## src/rtl/hazard_sequencer_if.sv

```systemverilog
// ---------------------------------------------------------------------------
// hazard_sequencer_if
// Groups the hazard/stall sequencer's pipeline-facing signals.
//   master : the core side (drives the cache/hazard status, reads the
//            load/bubble/flush controls and the performance counters)
//   slave  : the sequencer itself
// Status in  : imem_req, imem_resp, dmem_req, dmem_resp, id_sr1, id_sr2,
//              id_sr1_used, id_sr2_used, ex_memread, ex_destreg,
//              mem_ctrl_taken
// Control out: load_pc, load_if_id, load_id_ex, load_ex_mem, load_mem_wb,
//              bubble_id_ex, flush_if_id, flush_ex_mem, pc_sel_target,
//              stall_count, flush_count
// ---------------------------------------------------------------------------
interface hazard_sequencer_if #(
    parameter int CNT_WIDTH = 16
);
    logic                 imem_req;
    logic                 imem_resp;
    logic                 dmem_req;
    logic                 dmem_resp;
    logic [2:0]           id_sr1;
    logic [2:0]           id_sr2;
    logic                 id_sr1_used;
    logic                 id_sr2_used;
    logic                 ex_memread;
    logic [2:0]           ex_destreg;
    logic                 mem_ctrl_taken;

    logic                 load_pc;
    logic                 load_if_id;
    logic                 load_id_ex;
    logic                 load_ex_mem;
    logic                 load_mem_wb;
    logic                 bubble_id_ex;
    logic                 flush_if_id;
    logic                 flush_ex_mem;
    logic                 pc_sel_target;
    logic [CNT_WIDTH-1:0] stall_count;
    logic [CNT_WIDTH-1:0] flush_count;

    modport master (
        output imem_req, imem_resp, dmem_req, dmem_resp,
               id_sr1, id_sr2, id_sr1_used, id_sr2_used,
               ex_memread, ex_destreg, mem_ctrl_taken,
        input  load_pc, load_if_id, load_id_ex, load_ex_mem, load_mem_wb,
               bubble_id_ex, flush_if_id, flush_ex_mem, pc_sel_target,
               stall_count, flush_count
    );

    modport slave (
        input  imem_req, imem_resp, dmem_req, dmem_resp,
               id_sr1, id_sr2, id_sr1_used, id_sr2_used,
               ex_memread, ex_destreg, mem_ctrl_taken,
        output load_pc, load_if_id, load_id_ex, load_ex_mem, load_mem_wb,
               bubble_id_ex, flush_if_id, flush_ex_mem, pc_sel_target,
               stall_count, flush_count
    );
endinterface

```

## src/rtl/hazard_sequencer.sv

```systemverilog
// ---------------------------------------------------------------------------
// hazard_sequencer
// Stall/flush sequencer for the 5-stage LC-3b pipeline. Produces the load
// enables for PC and the four pipeline registers, inserts ID/EX bubbles on
// load-use hazards and I-cache misses, freezes the pipe on D-cache misses,
// and flushes younger stages when a taken control transfer resolves in MEM.
// Saturating counters track stalled cycles and committed control flushes.
// Ports:
//   clk : core clock, all state on rising edge
//   rst : synchronous, active-high reset
//   hz  : hazard_sequencer_if.slave (status in, controls/counters out)
// Control outputs are combinational from state and inputs; the counters
// are registered.
// ---------------------------------------------------------------------------
module hazard_sequencer #(
    parameter int CNT_WIDTH = 16
) (
    input  logic                clk,
    input  logic                rst,
    hazard_sequencer_if.slave   hz
);

    typedef enum logic [0:0] {
        ST_RUN        = 1'b0,
        ST_FLUSH_PEND = 1'b1
    } state_e;

    localparam logic [CNT_WIDTH-1:0] CNT_MAX = {CNT_WIDTH{1'b1}};
    localparam logic [CNT_WIDTH-1:0] CNT_ONE = {{(CNT_WIDTH-1){1'b0}}, 1'b1};

    state_e               state_q, state_d;
    logic [CNT_WIDTH-1:0] stall_cnt_q, stall_cnt_d;
    logic [CNT_WIDTH-1:0] flush_cnt_q, flush_cnt_d;

    logic dstall_s;
    logic istall_s;
    logic lu_s;
    logic flush_inc_s;

    logic load_pc_s;
    logic load_if_id_s;
    logic load_id_ex_s;
    logic load_ex_mem_s;
    logic load_mem_wb_s;
    logic bubble_id_ex_s;
    logic flush_if_id_s;
    logic flush_ex_mem_s;
    logic pc_sel_target_s;

    assign dstall_s = hz.dmem_req & ~hz.dmem_resp;
    assign istall_s = hz.imem_req & ~hz.imem_resp;
    assign lu_s     = hz.ex_memread &
                      ((hz.id_sr1_used & (hz.ex_destreg == hz.id_sr1)) |
                       (hz.id_sr2_used & (hz.ex_destreg == hz.id_sr2)));

    // Next-state and pipeline control decode
    always_comb begin
        state_d         = state_q;
        flush_inc_s     = 1'b0;
        load_pc_s       = 1'b0;
        load_if_id_s    = 1'b0;
        load_id_ex_s    = 1'b0;
        load_ex_mem_s   = 1'b0;
        load_mem_wb_s   = 1'b0;
        bubble_id_ex_s  = 1'b0;
        flush_if_id_s   = 1'b0;
        flush_ex_mem_s  = 1'b0;
        pc_sel_target_s = 1'b0;

        if (rst) begin
            // Controls stay low; any pending flush is dropped.
            state_d = ST_RUN;
        end else begin
            case (state_q)
                ST_RUN: begin
                    if (dstall_s) begin
                        // Full freeze; a taken branch in MEM is held until release.
                        state_d = ST_RUN;
                    end else if (hz.mem_ctrl_taken & ~istall_s) begin
                        // Redirect now; also covers a coincident load-use, whose
                        // ID instruction is on the wrong path anyway.
                        load_pc_s       = 1'b1;
                        load_if_id_s    = 1'b1;
                        load_id_ex_s    = 1'b1;
                        load_ex_mem_s   = 1'b1;
                        load_mem_wb_s   = 1'b1;
                        pc_sel_target_s = 1'b1;
                        flush_if_id_s   = 1'b1;
                        bubble_id_ex_s  = 1'b1;
                        flush_ex_mem_s  = 1'b1;
                        flush_inc_s     = 1'b1;
                    end else if (hz.mem_ctrl_taken) begin
                        // Fetch is stuck: kill the younger in-flight work now and
                        // redirect PC once the I-cache answers.
                        load_id_ex_s   = 1'b1;
                        load_ex_mem_s  = 1'b1;
                        load_mem_wb_s  = 1'b1;
                        bubble_id_ex_s = 1'b1;
                        flush_ex_mem_s = 1'b1;
                        state_d        = ST_FLUSH_PEND;
                    end else if (lu_s | istall_s) begin
                        // Hold PC and IF/ID, let older stages drain behind a bubble.
                        load_id_ex_s   = 1'b1;
                        load_ex_mem_s  = 1'b1;
                        load_mem_wb_s  = 1'b1;
                        bubble_id_ex_s = 1'b1;
                    end else begin
                        load_pc_s     = 1'b1;
                        load_if_id_s  = 1'b1;
                        load_id_ex_s  = 1'b1;
                        load_ex_mem_s = 1'b1;
                        load_mem_wb_s = 1'b1;
                    end
                end
                ST_FLUSH_PEND: begin
                    // MEM holds a bubble here, so mem_ctrl_taken is not consulted.
                    if (dstall_s) begin
                        state_d = ST_FLUSH_PEND;
                    end else if (istall_s) begin
                        load_id_ex_s   = 1'b1;
                        load_ex_mem_s  = 1'b1;
                        load_mem_wb_s  = 1'b1;
                        bubble_id_ex_s = 1'b1;
                    end else begin
                        // Fetch released: take the remembered target.
                        load_pc_s       = 1'b1;
                        load_if_id_s    = 1'b1;
                        load_id_ex_s    = 1'b1;
                        load_ex_mem_s   = 1'b1;
                        load_mem_wb_s   = 1'b1;
                        pc_sel_target_s = 1'b1;
                        flush_if_id_s   = 1'b1;
                        bubble_id_ex_s  = 1'b1;
                        flush_inc_s     = 1'b1;
                        state_d         = ST_RUN;
                    end
                end
                default: begin
                    state_d = ST_RUN;
                end
            endcase
        end
    end

    // Saturating counter next values
    always_comb begin
        stall_cnt_d = stall_cnt_q;
        flush_cnt_d = flush_cnt_q;
        if (~load_pc_s && (stall_cnt_q != CNT_MAX)) begin
            stall_cnt_d = stall_cnt_q + CNT_ONE;
        end else begin
            stall_cnt_d = stall_cnt_q;
        end
        if (flush_inc_s && (flush_cnt_q != CNT_MAX)) begin
            flush_cnt_d = flush_cnt_q + CNT_ONE;
        end else begin
            flush_cnt_d = flush_cnt_q;
        end
    end

    // State and counter registers
    always_ff @(posedge clk) begin
        if (rst) begin
            state_q     <= ST_RUN;
            stall_cnt_q <= {CNT_WIDTH{1'b0}};
            flush_cnt_q <= {CNT_WIDTH{1'b0}};
        end else begin
            state_q     <= state_d;
            stall_cnt_q <= stall_cnt_d;
            flush_cnt_q <= flush_cnt_d;
        end
    end

    assign hz.load_pc       = load_pc_s;
    assign hz.load_if_id    = load_if_id_s;
    assign hz.load_id_ex    = load_id_ex_s;
    assign hz.load_ex_mem   = load_ex_mem_s;
    assign hz.load_mem_wb   = load_mem_wb_s;
    assign hz.bubble_id_ex  = bubble_id_ex_s;
    assign hz.flush_if_id   = flush_if_id_s;
    assign hz.flush_ex_mem  = flush_ex_mem_s;
    assign hz.pc_sel_target = pc_sel_target_s;
    assign hz.stall_count   = stall_cnt_q;
    assign hz.flush_count   = flush_cnt_q;

endmodule

```

## src/flat_wrapper.sv

```systemverilog
// flat-port wrapper written by rule: the top's interface ports become plain ports
module hazard_sequencer_flat 
#(
    parameter int CNT_WIDTH = 16
)
  (clk, rst, hz_imem_req, hz_imem_resp, hz_dmem_req, hz_dmem_resp, hz_id_sr1, hz_id_sr2, hz_id_sr1_used, hz_id_sr2_used, hz_ex_memread, hz_ex_destreg, hz_mem_ctrl_taken, hz_load_pc, hz_load_if_id, hz_load_id_ex, hz_load_ex_mem, hz_load_mem_wb, hz_bubble_id_ex, hz_flush_if_id, hz_flush_ex_mem, hz_pc_sel_target, hz_stall_count, hz_flush_count);
  hazard_sequencer_if #(.CNT_WIDTH(CNT_WIDTH)) hz_i ();
  input  logic clk;
  input  logic rst;
  input wire logic [$bits(hz_i.imem_req)-1:0] hz_imem_req;
  input wire logic [$bits(hz_i.imem_resp)-1:0] hz_imem_resp;
  input wire logic [$bits(hz_i.dmem_req)-1:0] hz_dmem_req;
  input wire logic [$bits(hz_i.dmem_resp)-1:0] hz_dmem_resp;
  input wire logic [$bits(hz_i.id_sr1)-1:0] hz_id_sr1;
  input wire logic [$bits(hz_i.id_sr2)-1:0] hz_id_sr2;
  input wire logic [$bits(hz_i.id_sr1_used)-1:0] hz_id_sr1_used;
  input wire logic [$bits(hz_i.id_sr2_used)-1:0] hz_id_sr2_used;
  input wire logic [$bits(hz_i.ex_memread)-1:0] hz_ex_memread;
  input wire logic [$bits(hz_i.ex_destreg)-1:0] hz_ex_destreg;
  input wire logic [$bits(hz_i.mem_ctrl_taken)-1:0] hz_mem_ctrl_taken;
  output wire logic [$bits(hz_i.load_pc)-1:0] hz_load_pc;
  output wire logic [$bits(hz_i.load_if_id)-1:0] hz_load_if_id;
  output wire logic [$bits(hz_i.load_id_ex)-1:0] hz_load_id_ex;
  output wire logic [$bits(hz_i.load_ex_mem)-1:0] hz_load_ex_mem;
  output wire logic [$bits(hz_i.load_mem_wb)-1:0] hz_load_mem_wb;
  output wire logic [$bits(hz_i.bubble_id_ex)-1:0] hz_bubble_id_ex;
  output wire logic [$bits(hz_i.flush_if_id)-1:0] hz_flush_if_id;
  output wire logic [$bits(hz_i.flush_ex_mem)-1:0] hz_flush_ex_mem;
  output wire logic [$bits(hz_i.pc_sel_target)-1:0] hz_pc_sel_target;
  output wire logic [$bits(hz_i.stall_count)-1:0] hz_stall_count;
  output wire logic [$bits(hz_i.flush_count)-1:0] hz_flush_count;
  assign hz_i.imem_req = hz_imem_req;
  assign hz_i.imem_resp = hz_imem_resp;
  assign hz_i.dmem_req = hz_dmem_req;
  assign hz_i.dmem_resp = hz_dmem_resp;
  assign hz_i.id_sr1 = hz_id_sr1;
  assign hz_i.id_sr2 = hz_id_sr2;
  assign hz_i.id_sr1_used = hz_id_sr1_used;
  assign hz_i.id_sr2_used = hz_id_sr2_used;
  assign hz_i.ex_memread = hz_ex_memread;
  assign hz_i.ex_destreg = hz_ex_destreg;
  assign hz_i.mem_ctrl_taken = hz_mem_ctrl_taken;
  assign hz_load_pc = hz_i.load_pc;
  assign hz_load_if_id = hz_i.load_if_id;
  assign hz_load_id_ex = hz_i.load_id_ex;
  assign hz_load_ex_mem = hz_i.load_ex_mem;
  assign hz_load_mem_wb = hz_i.load_mem_wb;
  assign hz_bubble_id_ex = hz_i.bubble_id_ex;
  assign hz_flush_if_id = hz_i.flush_if_id;
  assign hz_flush_ex_mem = hz_i.flush_ex_mem;
  assign hz_pc_sel_target = hz_i.pc_sel_target;
  assign hz_stall_count = hz_i.stall_count;
  assign hz_flush_count = hz_i.flush_count;
  hazard_sequencer #(.CNT_WIDTH(CNT_WIDTH)) u_core (.clk(clk), .rst(rst), .hz(hz_i));
endmodule
```

## config.mk

```make
export PLATFORM = ihp-sg13g2
export DESIGN_NAME = hazard_sequencer_flat
export DESIGN_NICKNAME = d
export VERILOG_FILES = /design/src/rtl/hazard_sequencer_if.sv /design/src/rtl/hazard_sequencer.sv /design/src/flat_wrapper.sv
export SDC_FILE = /design/constraint.sdc
export NUM_CORES = 1
export LEC_CHECK = 0
export BUFFER_PORTS_ARGS = -buffer_cell sg13g2_buf_2
export CORE_ASPECT_RATIO = 1.25
export CORE_MARGIN = 18
export CORE_UTILIZATION = 30
export DETAILED_ROUTE_END_ITERATION = 8
export PLACE_DENSITY = 0.51
export SLEW_MARGIN = 5
export SYNTH_ARGS = -nofsm -noshare
export SYNTH_HDL_FRONTEND = slang
export SYNTH_SLANG_ARGS = --single-unit
export TNS_END_PERCENT = 30
```

## constraint.sdc

```tcl
create_clock -name clk -period 1.4 [get_ports clk]
set_input_delay 0.21 -clock clk [delete_from_list [all_inputs] [get_ports clk]]
set_output_delay 0.21 -clock clk [all_outputs]
set_load 0.05 [all_outputs]
```

* Word-level counts from Yosys, hierarchy flattened *
Index checks and enable logic that the tools add are counted.

cells by class
  add/subtract/negate cells = 2
  multiply operators = 0
  divide/modulo/power cells = 0
  order comparisons = 0
  equality and inequality tests = 4
  shift-type cells = 0
  muxes and demuxes = 30
  bitwise gates (word level) = 13
  reduce and logical (&&, ||, !) cells = 2

operator list
  operator                                       number
  adder 16 x 1 -> 16 bit, second input constant  2
  != test 16 bit, second input constant          2
  two-way mux 1 bit                              26
  one-hot mux 1 bit (2 select lines)             4
  AND 1 bit                                      6
  == test 3 bit                                  2
  inverter 1 bit                                 5
  logical AND 1 bit                              2
  OR 1 bit                                       2

word-level totals
  flip-flop bits (word level) = 33
  latch bits = 0
  memory bits (writable) = 0
  memory bits (read-only) = 0
  memories kept = 0

* Logic depth before layout (Yosys ltp) *
Gate-level depths: netlist of run 1.

  depth after elaboration = 13
  mapped depth = 9
  mapped depth without buffers = 7

* Worst setup path before layout of run 1 *
Ideal clock, no wire load.

  kind = input to output
  start point = in hz_dmem_req
  end point = out hz_load_pc
  arrival time = 1.416 ns
  path slack = -0.226 ns
  stages = 6
  path buffers = 1
  cells stage by stage = nor2b_2 nor2_1 nand2b_2 or2_1 nand2_1 buf_1

between the ends
  cells in the longest elaborated chain, start to end = 4
  elaborated cells between the ends (all ways) = 5
  classes of those cells = 4 x mux; 1 x bitwise

ends and longest elaborated chain
  what                                         RTL line                RTL
  from (decl)                                  flat_wrapper.sv:12      input wire logic [$bits(hz_i.dmem_req)-1:0] hz_dmem_req;
  AND 1 bit *                                  hazard_sequencer.sv:50  assign dstall_s = hz.dmem_req & ~hz.dmem_resp;
  two-way mux 1 bit, on equally long branches  --
  one-hot mux 1 bit (2 select lines) *         --
  two-way mux 1 bit *                          --
  to (decl)                                    flat_wrapper.sv:21      output wire logic [$bits(hz_i.load_pc)-1:0] hz_load_pc;

Mark *: on every way between the ends. The rest lies on a longest branch, timed or not.

* Worst setup path after layout of run 1 *
  start point = reg u_core.stall_cnt_q[12] (netlist: u_core.hz.stall_count[12])
  end point = reg u_core.stall_cnt_q[8] (netlist: u_core.hz.stall_count[8])

between the ends
  cells in the longest elaborated chain, start to end = 2

ends and longest elaborated chain
  what                    RTL line                 RTL
  from (decl)             hazard_sequencer.sv:32   logic [CNT_WIDTH-1:0] stall_cnt_q, stall_cnt_d;
  from (signal assigned)  hazard_sequencer.sv:165  stall_cnt_q <= {CNT_WIDTH{1'b0}};
  from (signal assigned)  hazard_sequencer.sv:169  stall_cnt_q <= stall_cnt_d;
  != test 16 bit          hazard_sequencer.sv:149  if (~load_pc_s && (stall_cnt_q != CNT_MAX)) begin
  logical AND 1 bit       hazard_sequencer.sv:149

Every way passes these cells.
A chain may end at the register's enable or synchronous reset.

==> results of run 1 <==
-- where the power goes --
part,internal [W],switching (W)
registers,0.00129,0.00000578
logic,0.0000731,0.000136
clock network,0.000250,0.000256
total,0.00162,0.000397
-- metrics by stage --
step           area [um2]  cells  hold slack, ns
6_report             4570    347           0.208
5_1_grt              4570    347           0.216
4_1_cts              4520    342           0.197
3_5_place_dp         4350    326           0.324
3_3_place_gp         4350    326           0.313
2_1_floorplan        3710    246           0.305
-- flip-flops by register name (all words and copies together), names as in the netlist --
| signal | cells |
|---|---|
| u_core.hz.flush_count | 16 |
| u_core.hz.stall_count | 16 |
| u_core.state_q | 1 |
-- cell usage in the layout (no fill, tap or decap), drive strengths merged, types with 13 or more instances in the layout --
master  count
dfrbpq     33
nand2      14
inv        18
buf       105
a21oi      16
tiehi      33
nand3      13
nor2       29
-- worst max-delay path, cell delays in order, from the launching register on --
cell	delay, ns
dfrbpq_1	0.21
nand4_1	0.17
nor4_2	0.19
a21oi_2	0.09
o21ai_1	0.15
buf_1	0.14
buf_1	0.09
o21ai_1	0.06
a21oi_1	0.07
-- cell families after synthesis --
| kind of cell | Yosys count | synth area share |
|---|---|---|
| other | 1 | 0.00210 |
| buffers and inverters | 22 | 0.0582 |
| xor gates and xnor gates | 20 | 0.0839 |
| muxes | 4 | 0.0210 |
| DFF | 33 | 0.467 |
| AOI/OAI and AO/OA | 27 | 0.0770 |
| and+or+nand+nor | 107 | 0.291 |
-- final timing paths --
| path | cells after the start | slack (ns) | startpoint | endpoint |
|---|---|---|---|---|
| hold / removal | 4 | 0.21 | hz_imem_resp | u_core.state_q |
| hold reg to reg | 2 | 0.33 | u_core.hz.stall_count[3] | u_core.hz.stall_count[3] |
| setup / recovery | 8 | 0.1 | u_core.hz.stall_count[12] | u_core.hz.stall_count[8] |
| setup reg to reg | 8 | 0.1 | u_core.hz.stall_count[12] | u_core.hz.stall_count[8] |
-- final cells by class --
cell class / count / area share
inverter: 11 / 0.0143
clock inverter: 7 / 0.00834
tie: 33 / 0.0524
clock buffer: 9 / 0.0286
multi-input combinational: 158 / 0.361
sequential: 33 / 0.355
timing repair buffer: 96 / 0.180
-- what timing repair did --
| action | CTS | global route |
|---|---|---|
| endpoints found under the setup margin | 0 | 13 |
| gates resized for setup | 0 | 2 |
| setup buffers | 0 | 5 |
-- layer usage --
| layer | part of all wire | vias up | track usage |
|---|---|---|---|
| Metal2 | 0.55 | 727 | 0.127 |
| Metal4 | 0.0035 | 0 | 0 |
| Metal1 | - | 980 | - |
| Metal5 | 0 | - | 0 |
| Metal3 | 0.45 | 8 | 0.0805 |
==> results by stage, run 1 <==
Outcome:
- The run finished with clean final reports.

Clocking:
- The latest clock arrival within the worst-skew pair is 0.23 ns.
- The count of H-tree levels built during CTS is 3.
- The number of clock buffers added by TritonCTS is 9.
- TritonCTS built the clock tree.
- The maximum count of clock buffers along a single path is 2.
- After clock tree synthesis, the clock-pin slew on the worst setup and hold paths is 0.04 ns.
- The CTS sink count is 33.
- The CTS root buffer is buf_4.
- The number of hold buffers added after CTS is 0.

Logic synthesis:
- Of the post-synthesis cell area, the dominant cell type holds 0.467.
- The number of instances in the synthesized netlist is 214.
- The distinct cell type count of the synthesized netlist is 33.
- The most frequent cell after synthesis is dfrbpq_1.
- The number of warnings reported in the yosys synthesis log is 1.
- Counting instances in the post-synthesis netlist gives the leading cell types as 33 x dfrbpq_1, 29 x nor2_1, 14 x nand2_1.
- In the synthesized netlist the dominant register cell turns out to be dfrbpq_1.
- The sequential area share after synthesis is 0.467.
- By area the synthesized netlist is led by dfrbpq_1 47%, nor2_1 6.1%, xor2_1 4.6%.
- After synthesis, the mean cell area works out to 16.2 um2.
- The mapped netlist covers 3460 um2.
- The biggest area consumer among synthesized cells is dfrbpq_1.
- The flop and latch count out of synthesis is 33.

Pwr:
- Summed over all cells, the static leakage comes to 426 nW.
- The worst-case IR drop observed on VDD is 2.30 mV.
- The sum of internal, switching and leakage power is 0.00201 W.
- The power per cell area is 440 nW/um2.

Timing:
- The post-route setup TNS is 0 ns.
- The hold violation count in the final report was 0.
- Dividing the final minimum period by the clock period gives 0.929.
- The number of max-fanout violations in the final report was 0.
- The slack of the critical path is 0.0998 ns.
- The clock arrives with 0.00423 ns of skew.
- The minimum clock period after layout is 1.30 ns.
- The number of slew-limit violations in the final report is 0.
- The max-slew headroom at the worst pin is 0.866.
- Timing would allow up to 769 MHz.
- The total of endpoints with negative setup slack in the final report is 0.
- The slew at the pin closest to its max-slew limit is 0.337 ns.

Cells and area:
- The area used by multi-input combinational logic is 1650 um2.
- The number of fill cells is 737.
- In the final layout, the share of cells above drive strength 1 is 0.265.
- The total inserted antenna cells is 0.
- At the end of the flow, the number of nets in the layout was 361.
- Once layout is complete, the utilization of the core stands at 0.408.
- Relative to the synthesized area, the layout overhead comes to 32.0%.
- Registers take 1620 um2.

Job:
- Across the run, the number of max-cap violations was 0.

Floorplanning:
- The floorplan has 31 rows.
- Measured along the y axis, the die boundary spans 156 um.
- The die is 132 um wide.
- The I/O pin total is 60.
- The total area inside the core boundary comes to 11200 um2.
- The count of inserted tapcells is 0.
- The initial cell density of the core is 0.309.
- The die area is 20600 um2.

Global routing:
- The first global-routing pass estimated 11100 um of wire.
- The initial antenna violation count came to 0.
- For this run, the total global-route usage over all layers was measured as 0.0504.
- The total grt overflow is 0.
- The pin count of the biggest net entering global routing is 9.
- The number of global-route vias before repair is 1776.

Place:
- The number of port buffers is 59.
- The HPWL after detailed placement is 5660 um.
- The last weighted congestion value of the routability-driven placer is 0.571.
- The minimum setup slack after placement is -0.00830 ns.

Routing:
- The total via count in the routed design is 1715.
- The post-detailed-route count of antenna-violating nets is 0.
- The first detailed-routing pass ran for 4 iterations.
- The average vias per placed instance is 4.94.
- For this block, wires on Metal2 add up to 3920 um.
- After the first detailed-routing iteration, the DRC count stood at 146.
- The detailed-routed wire length on Metal3 is 3230 um.
- Wires add up to 7170 um.
- For this run, design rule violations remaining after detail routing come to 0.
- After detailed routing, the Metal4 layer carries 25 um of wire.
- After detailed routing, the average wire length per cell comes to 20.7 um.

Worst setup path:
- Of all nets on the critical path, the largest fanout is 7.
- For the worst setup path, the data required time is 1.51 ns.
- Data on the critical path arrives at its endpoint at 1.41 ns.
- The type of the setup path with the least slack is flop to flop.
- The endpoint kind of the worst setup timing path is a flop.
- STA classifies the critical path startpoint as a flop.

Hold path:
- In this run the worst hold path is classified as input port to flop.
(Power assumes the default switching activity.)
==> run 2: changes to the inputs <==
- GPL_TIMING_DRIVEN: unset -> 0
==> run 2 against run 1 <==
Net effect: cell area rose by 4.4%; clock-buffer cell count unchanged; power grew 1.9%; critical path type unchanged; first-iteration DRC count down 39%; worst setup slack worse by 0.061 ns; register-to-register slack worse by 0.06 ns; sequential share of layout area fell by 1.2 points; core utilization grew 1.8 points; sequential power is essentially flat; largest cell class unchanged; highest routed layer unchanged; worst hold slack improved by 0.0090 ns.
==> results by stage, run 2 (synthesis gave the netlist of run 1 again) <==
Floorplanning:
- The I/O pin total is 60.
- For this floorplan the total number of well-tap instances is 0.
- The die is 156 um tall.
- The initial cell density of the core is 0.309.
- From left edge to right edge, the die measures 132 um.
- The count of standard-cell rows is 31.
- The placeable core region is 11200 um2.
- The die area is 20600 um2.

Timing:
- Timing would allow up to 735 MHz.
- The share of the cycle needed by the critical path after routing is 0.972.
- The number of max-fanout violations in the final report was 0.
- The worst path in the final design needs a cycle of 1.36 ns, including I/O delays and setup.
- The number of slew-limit violations in the final report is 0.
- The slew at the pin closest to its max-slew limit is 0.287 ns.
- The hold violation count in the final report was 0.
- For the final routed database, the setup TNS stands at 0 ns.
- Setup repair after global routing could not meet its margin everywhere.
- The largest clock skew in the final design is 0.00698 ns.
- In this run the tightest slew margin relative to its limit is 0.886.
- Setup violations remaining at the end of the flow were counted as 0.
- The tightest hold path in the finished design has a slack of 0.217 ns.

Cells and area:
- Once layout is complete, the utilization of the core stands at 0.426.
- The layout overhead on the synthesized area is 37.9%.
- The ratio of cells with drive above 1 in the final layout is 0.299.
- 0 antenna diodes ended up in the layout.
- The net count of the finished layout is 369.
- Leaving out fill and tap cells, the most frequent cell in the layout is buf_2.
- In the layout the commonest cells are 60 x buf_2, 38 x buf_1, 33 x tiehi.
- The filler cells instantiated in the layout total 705.
- The finished cells cover 4770 um2.

Global routing:
- Entering global routing, the biggest net connects 9 pins.
- For this run the aggregate overflow at the end of global routing stands at 0.
- The initial antenna violation count is 0.
- The first-pass GRT wire length is 11700 um.
- Across every metal layer, demand over resource in global routing totals 0.0531.
- The number of global-route vias before repair is 1764.

Place:
- The HPWL after detailed placement is 5820 um.
- The last weighted congestion value of the routability-driven placer is 0.568.
- In this run the cell area measured after placement is 4290 um2.
- The number of port buffers is 59.

Pwr:
- The sum of internal, switching and leakage power is 0.00205 W.
- The power per cell area is 430 nW/um2.
- VDD sags by at most 5.34 mV.
- The standby leakage power is 422 nW.

Worst setup path:
- The type of the setup path with the least slack is flop to flop.
- For the worst setup path, the data arrival time is 1.45 ns.
- Along the worst path, the maximum fanout reaches 8.
- The endpoint kind of the worst setup timing path is a flop.
- The data required time at the worst endpoint is 1.49 ns.
- The type of element launching the critical path is a flop.

Routing:
- Once detail routing completed, the nets flagged for antenna violations numbered 0.
- Across all layers, the routed design uses 1762 vias.
- The final routed DRC violation total is 0.
- The average vias per placed instance is 4.96.
- The number of search-and-repair iterations in the first detailed-routing pass is 4.
- Dividing the detail-routed wire length by the instance count gives 21.9 um.
- The DRC violation total after the first TritonRoute iteration is 89.
- For this block, the routed nets add up to 7770 um of wire.

Clocking:
- TritonCTS built the clock tree.
- Clock-pin slew was measured on the worst setup and hold paths at 0.04 ns.
- The number of buffers inserted during clock tree synthesis is 9.
- The number of hold buffers added after CTS is 0.
- The longest clock path from root to sink contains 2 buffers.
- At the later pin of the worst-skew pair, clock insertion delay measures 0.22 ns.
- CTS placed an instance of buf_4 at the clock tree root.
- The count of H-tree levels built during CTS is 3.
- For this design, the sink count on the clock tree is 33.

Hold path:
- The worst hold path class is input port to flop.

Outcome:
- The run finished with clean final reports.

Job:
- The number of maximum-capacitance violations is 0.
run 2: changes by cell type in the layout (fill, tap and decap cells not counted):
cell           before  now
nor3_1              8    7
buf_2              61   60
nand2_1            14   13
or2_1               2    1
buf_4              11    9
nand2_2             0    1
or2_2               1    2
dfrbpq_1           29   20
buf_8               0    3
dfrbpq_2            4   13
buf_16              0    2
dlygate4sd2_1       0    1
nor3_2              2    3
buf_1              33   38
run 2: timing repair:
action                     in CTS  in global routing
gates cloned                    0                  0
setup endpoints to repair      12                 18
setup buffers                   8                 19
gates resized for setup         7                 15
pin swaps                       5                 10
run 2: cell type report:
| type | count | area [um2] | area share |
|---|---|---|---|
| plain buffers | 11 | 138 | 0.0289 |
| multi-input cells | 158 | 1660 | 0.349 |
| tie cells | 33 | 240 | 0.0502 |
| clock inverters | 7 | 38.1 | 0.00798 |
| inverters | 11 | 65.3 | 0.0137 |
| repair buffers | 93 | 858 | 0.180 |
| flip-flops and latches | 33 | 1640 | 0.344 |
| clock buffers | 9 | 131 | 0.0274 |
run 2: path summary, 6_finish.rpt:
| check | cells after the start | startpoint | to | slack [ns] |
|---|---|---|---|---|
| setup / recovery | 8 | u_core.hz.stall_count[2] | u_core.hz.stall_count[6] | 0.04 |
| hold / removal | 4 | hz_imem_resp | u_core.state_q | 0.22 |
| setup reg to reg | 8 | u_core.hz.stall_count[2] | u_core.hz.stall_count[6] | 0.04 |
| hold reg to reg | 2 | u_core.hz.stall_count[15] | u_core.hz.stall_count[15] | 0.34 |
run 2: metrics by stage:
| stage | instances | worst slack [ns] |
|---|---|---|
| after floorplan | 246 | 0.0316 |
| after global placement | 305 | -0.0940 |
| after detailed placement | 312 | -0.273 |
| after CTS | 336 | 0.00740 |
| after global routing | 355 | -0.0696 |
| final | 355 | 0.0389 |
run 2: critical path: stages, from the launching register on:
cell      delay, ns
dfrbpq_2       0.20
nand4_1        0.19
nor4_2         0.20
a21oi_2        0.10
o21ai_1        0.14
buf_8          0.15
buf_16         0.07
o21ai_1        0.07
a21oi_1        0.09
run 2: layer usage:
metal / up-vias / GRT usage / routed length [um]
Metal2: 737 / 0.136 / 4220
Metal5: - / 0 / 0
Metal3: 23 / 0.0834 / 3410
Metal1: 1002 / - / -
Metal4: 0 / 0 / 138
run 2: power by group:
part | switching [W] | internal (W) | total (W)
clock network | 0.000246 | 0.000250 | 0.000497
logic | 0.000146 | 0.000107 | 0.000253
registers | 0.00000816 | 0.00129 | 0.00130
==> run 3: changes to the inputs <==
- BUFFER_PORTS_ARGS: -buffer_cell sg13g2_buf_2 -> unset
- DONT_BUFFER_PORTS: unset -> 1
- PLACE_DENSITY: 0.51 -> 0.45
==> run 3 against run 2 <==
Net effect: the flow now finishes with violations (setup timing); first-iteration DRC count shrank 13%; worst setup slack got worse by 0.084 ns; combinational power down 25%; global-route usage down 0.18 points; clock skew down 0.0033 ns; critical path depth stayed put; routed wire length fell by 5.4%; die area unchanged; fmax fell by 5.8%; core utilization decreased by 5.4 points; largest power group unchanged; highest routed layer unchanged.
==> results by stage, run 3 (synthesis gave the netlist of run 1 again) <==
Outcome:
- The flow ran to the end, but the final reports show violations.
- The checks that failed: setup timing.

Timing:
- At the pin with the least slew margin, the transition time is 0.487 ns.
- Adding up every negative setup slack in the final design gives -0.251 ns.
- The number of slew-limit violations in the final report came to 0.
- For the final database, setup skew stands at 0.00371 ns.
- The smallest clock period supported by the final layout is computed as 1.45 ns.
- Setup violations remaining at the end of the flow were counted as 12.
- The max-slew headroom at the worst pin is 0.806.
- The slack of the critical path is -0.0454 ns.
- The number of max-fanout violations in the final report came to 0.
- The share of the cycle needed by the critical path after routing is 1.03.
- Setup repair after global routing could not meet its margin everywhere.
- The hold violation count in the final report is 0.
- The maximum clock frequency is 692 MHz.

Global routing:
- Entering global routing, the biggest net connects 9 pins.
- For this run, the total global-route usage over all layers was measured as 0.0513.
- The number of global-route vias before repair was 1539.
- The first-pass GRT wire length is 11000 um.
- The initial antenna violation count came to 0.
- The total grt overflow is 0.

Routing:
- The detailed-routed wire length on Metal3 is 3310 um.
- For this run, design rule violations remaining after detail routing come to 0.
- The DRC violation total after the first TritonRoute iteration is 77.
- The routed layout has 1506 vias.
- The detailed-routing wirelength on Metal2 is 3970 um.
- The average vias per placed instance is 5.42.
- The pre-antenna-repair detailed-routing pass consisted of 4 iterations.
- The detail route stage leaves a number of antenna-violating nets equal to 0.
- The total detailed-routing wirelength is 7340 um.
- Summed over all nets, wire length on Metal4 after detailed routing comes to 64 um.
- Dividing the detail-routed wire length by the instance count gives 26.4 um.

Place:
- At the end of routability-driven placement, the weighted congestion stood at 0.594.
- The minimum setup slack after placement is -0.453 ns.
- Input and output buffers added on the ports amount to 0.
- The HPWL after detailed placement is 5650 um.

Clocking:
- Clock-pin slew was measured on the worst setup and hold paths at 0.04 ns.
- The number of hold buffers added after CTS is 0.
- The CTS sink count is 33.
- The count of H-tree levels built during CTS is 3.
- The TritonCTS clock tree is built.
- The latest clock arrival within the worst-skew pair is 0.23 ns.
- The number of clock buffers added by TritonCTS is 9.
- The CTS root buffer is buf_4.
- The maximum count of clock buffers along a single path is 2.

Worst setup path:
- The type of element launching the critical path is a flop.
- For the worst setup path, the data required time is 1.51 ns.
- STA puts the critical path data arrival time at 1.56 ns.
- The signal on the critical path passes through nand4_1 -> nor4_2 -> a21oi_2 -> o21ai_1 -> buf_8 -> buf_16 -> nor3_2 -> mux2_1.
- The largest fanout on the critical path is 8.
- Setup slack on the worst reg-to-reg path comes out at -0.05 ns.
- On the worst path, the slowest cell contributes a delay of 0.36 ns.
- The worst setup path is captured at a flop.
- The worst setup path is of the flop to flop kind.
- The cell with the largest stage delay on the worst path is dfrbpq_1.

Floorplanning:
- The I/O pin total is 60.
- The placeable core region is 11200 um2.
- The flow inserted 0 tap cells.
- The vertical die dimension is 156 um.
- The die area is 20600 um2.
- For this configuration, the core starts out at a cell density of 0.309.
- The count of standard-cell rows is 31.
- The die outline width is 132 um.

Job:
- The number of maximum-capacitance violations is 0.

Cells and area:
- The filler cells instantiated in the layout total 738.
- The total inserted antenna cells is 0.
- The layout overhead on the synthesized area is 20.3%.
- The library cells used most frequently in the layout, excluding fill and tap cells, are 33 x tiehi, 27 x nor2_1, 21 x dfrbpq_2.
- The library cell used most frequently in the layout, excluding fill and tap cells, is tiehi.
- The final-stage net count is 292.
- The ratio of cells with drive above 1 in the final layout is 0.216.

Pwr:
- IR analysis of the VDD net gives a maximum drop of 3.93 mV.
- Power spread over the standard cell area amounts to 485 nW/um2.
- The standby leakage power is 451 nW.

Hold path:
- The worst hold path class is input port to flop.
==> run 3: layer usage <==
layer   GRT usage  share of wire  up-vias
Metal1          -              -      848
Metal2      0.132           0.54      642
Metal3     0.0805           0.45       16
Metal4          0         0.0087        0
Metal5          0              0        -
==> run 3: path summary, 6_finish.rpt <==
| path | startpoint | end | depth (start not counted) |
|---|---|---|---|
| min reg2reg | u_core.state_q | u_core.state_q | 2 |
| max reg2reg | u_core.hz.stall_count[12] | u_core.hz.stall_count[13] | 8 |
| max | u_core.hz.stall_count[12] | u_core.hz.stall_count[13] | 8 |
| min | rst | u_core.hz.stall_count[1] | 2 |
==> run 3: cell type report <==
class	count	area, um2	area share
repair buffers	16	216	0.0519
plain buffers	11	152	0.0366
clock buffers	9	131	0.0314
inverters	11	65.3	0.0157
clock inverters	7	38.1	0.00915
multi-input cells	158	1670	0.400
flip-flops and latches	33	1650	0.397
tie cells	33	240	0.0575
==> run 3: worst max-delay path: cells and delay by family, from the launching register on <==
kind | cells | cell delay (ns)
compound gates | 2 | 0.23
buf+inv | 2 | 0.22
flops | 1 | 0.36
mux | 1 | 0.13
simple gates | 3 | 0.37
==> run 3: metrics by stage <==
stage / hold WS, ns / utilization / area (um2) / instances / total power, W
5_1_grt: 0.114 / 0.372 / 4160 / 278 / 0.00210
3_3_place_gp: 0.329 / 0.331 / 3710 / 246 / 0.00149
4_1_cts: 0.107 / 0.368 / 4120 / 278 / 0.00204
3_5_place_dp: 0.335 / 0.336 / 3760 / 253 / 0.00150
2_1_floorplan: 0.305 / - / 3710 / 246 / 0.00146
6_report: 0.121 / 0.372 / 4160 / 278 / 0.00202
==> run 3: repair_timing <==
| action | in CTS | in global routing |
|---|---|---|
| setup buffers | 9 | 1 |
| endpoints found under the setup margin | 19 | 27 |
| cloned | 0 | 0 |
| resized for setup | 24 | 13 |
| pin swaps | 7 | 4 |
==> run 3: report_power, final <==
part | switching (W) | internal (W)
clock network | 0.000250 | 0.000250
registers | 0.0000333 | 0.00130
logic | 0.000108 | 0.0000830
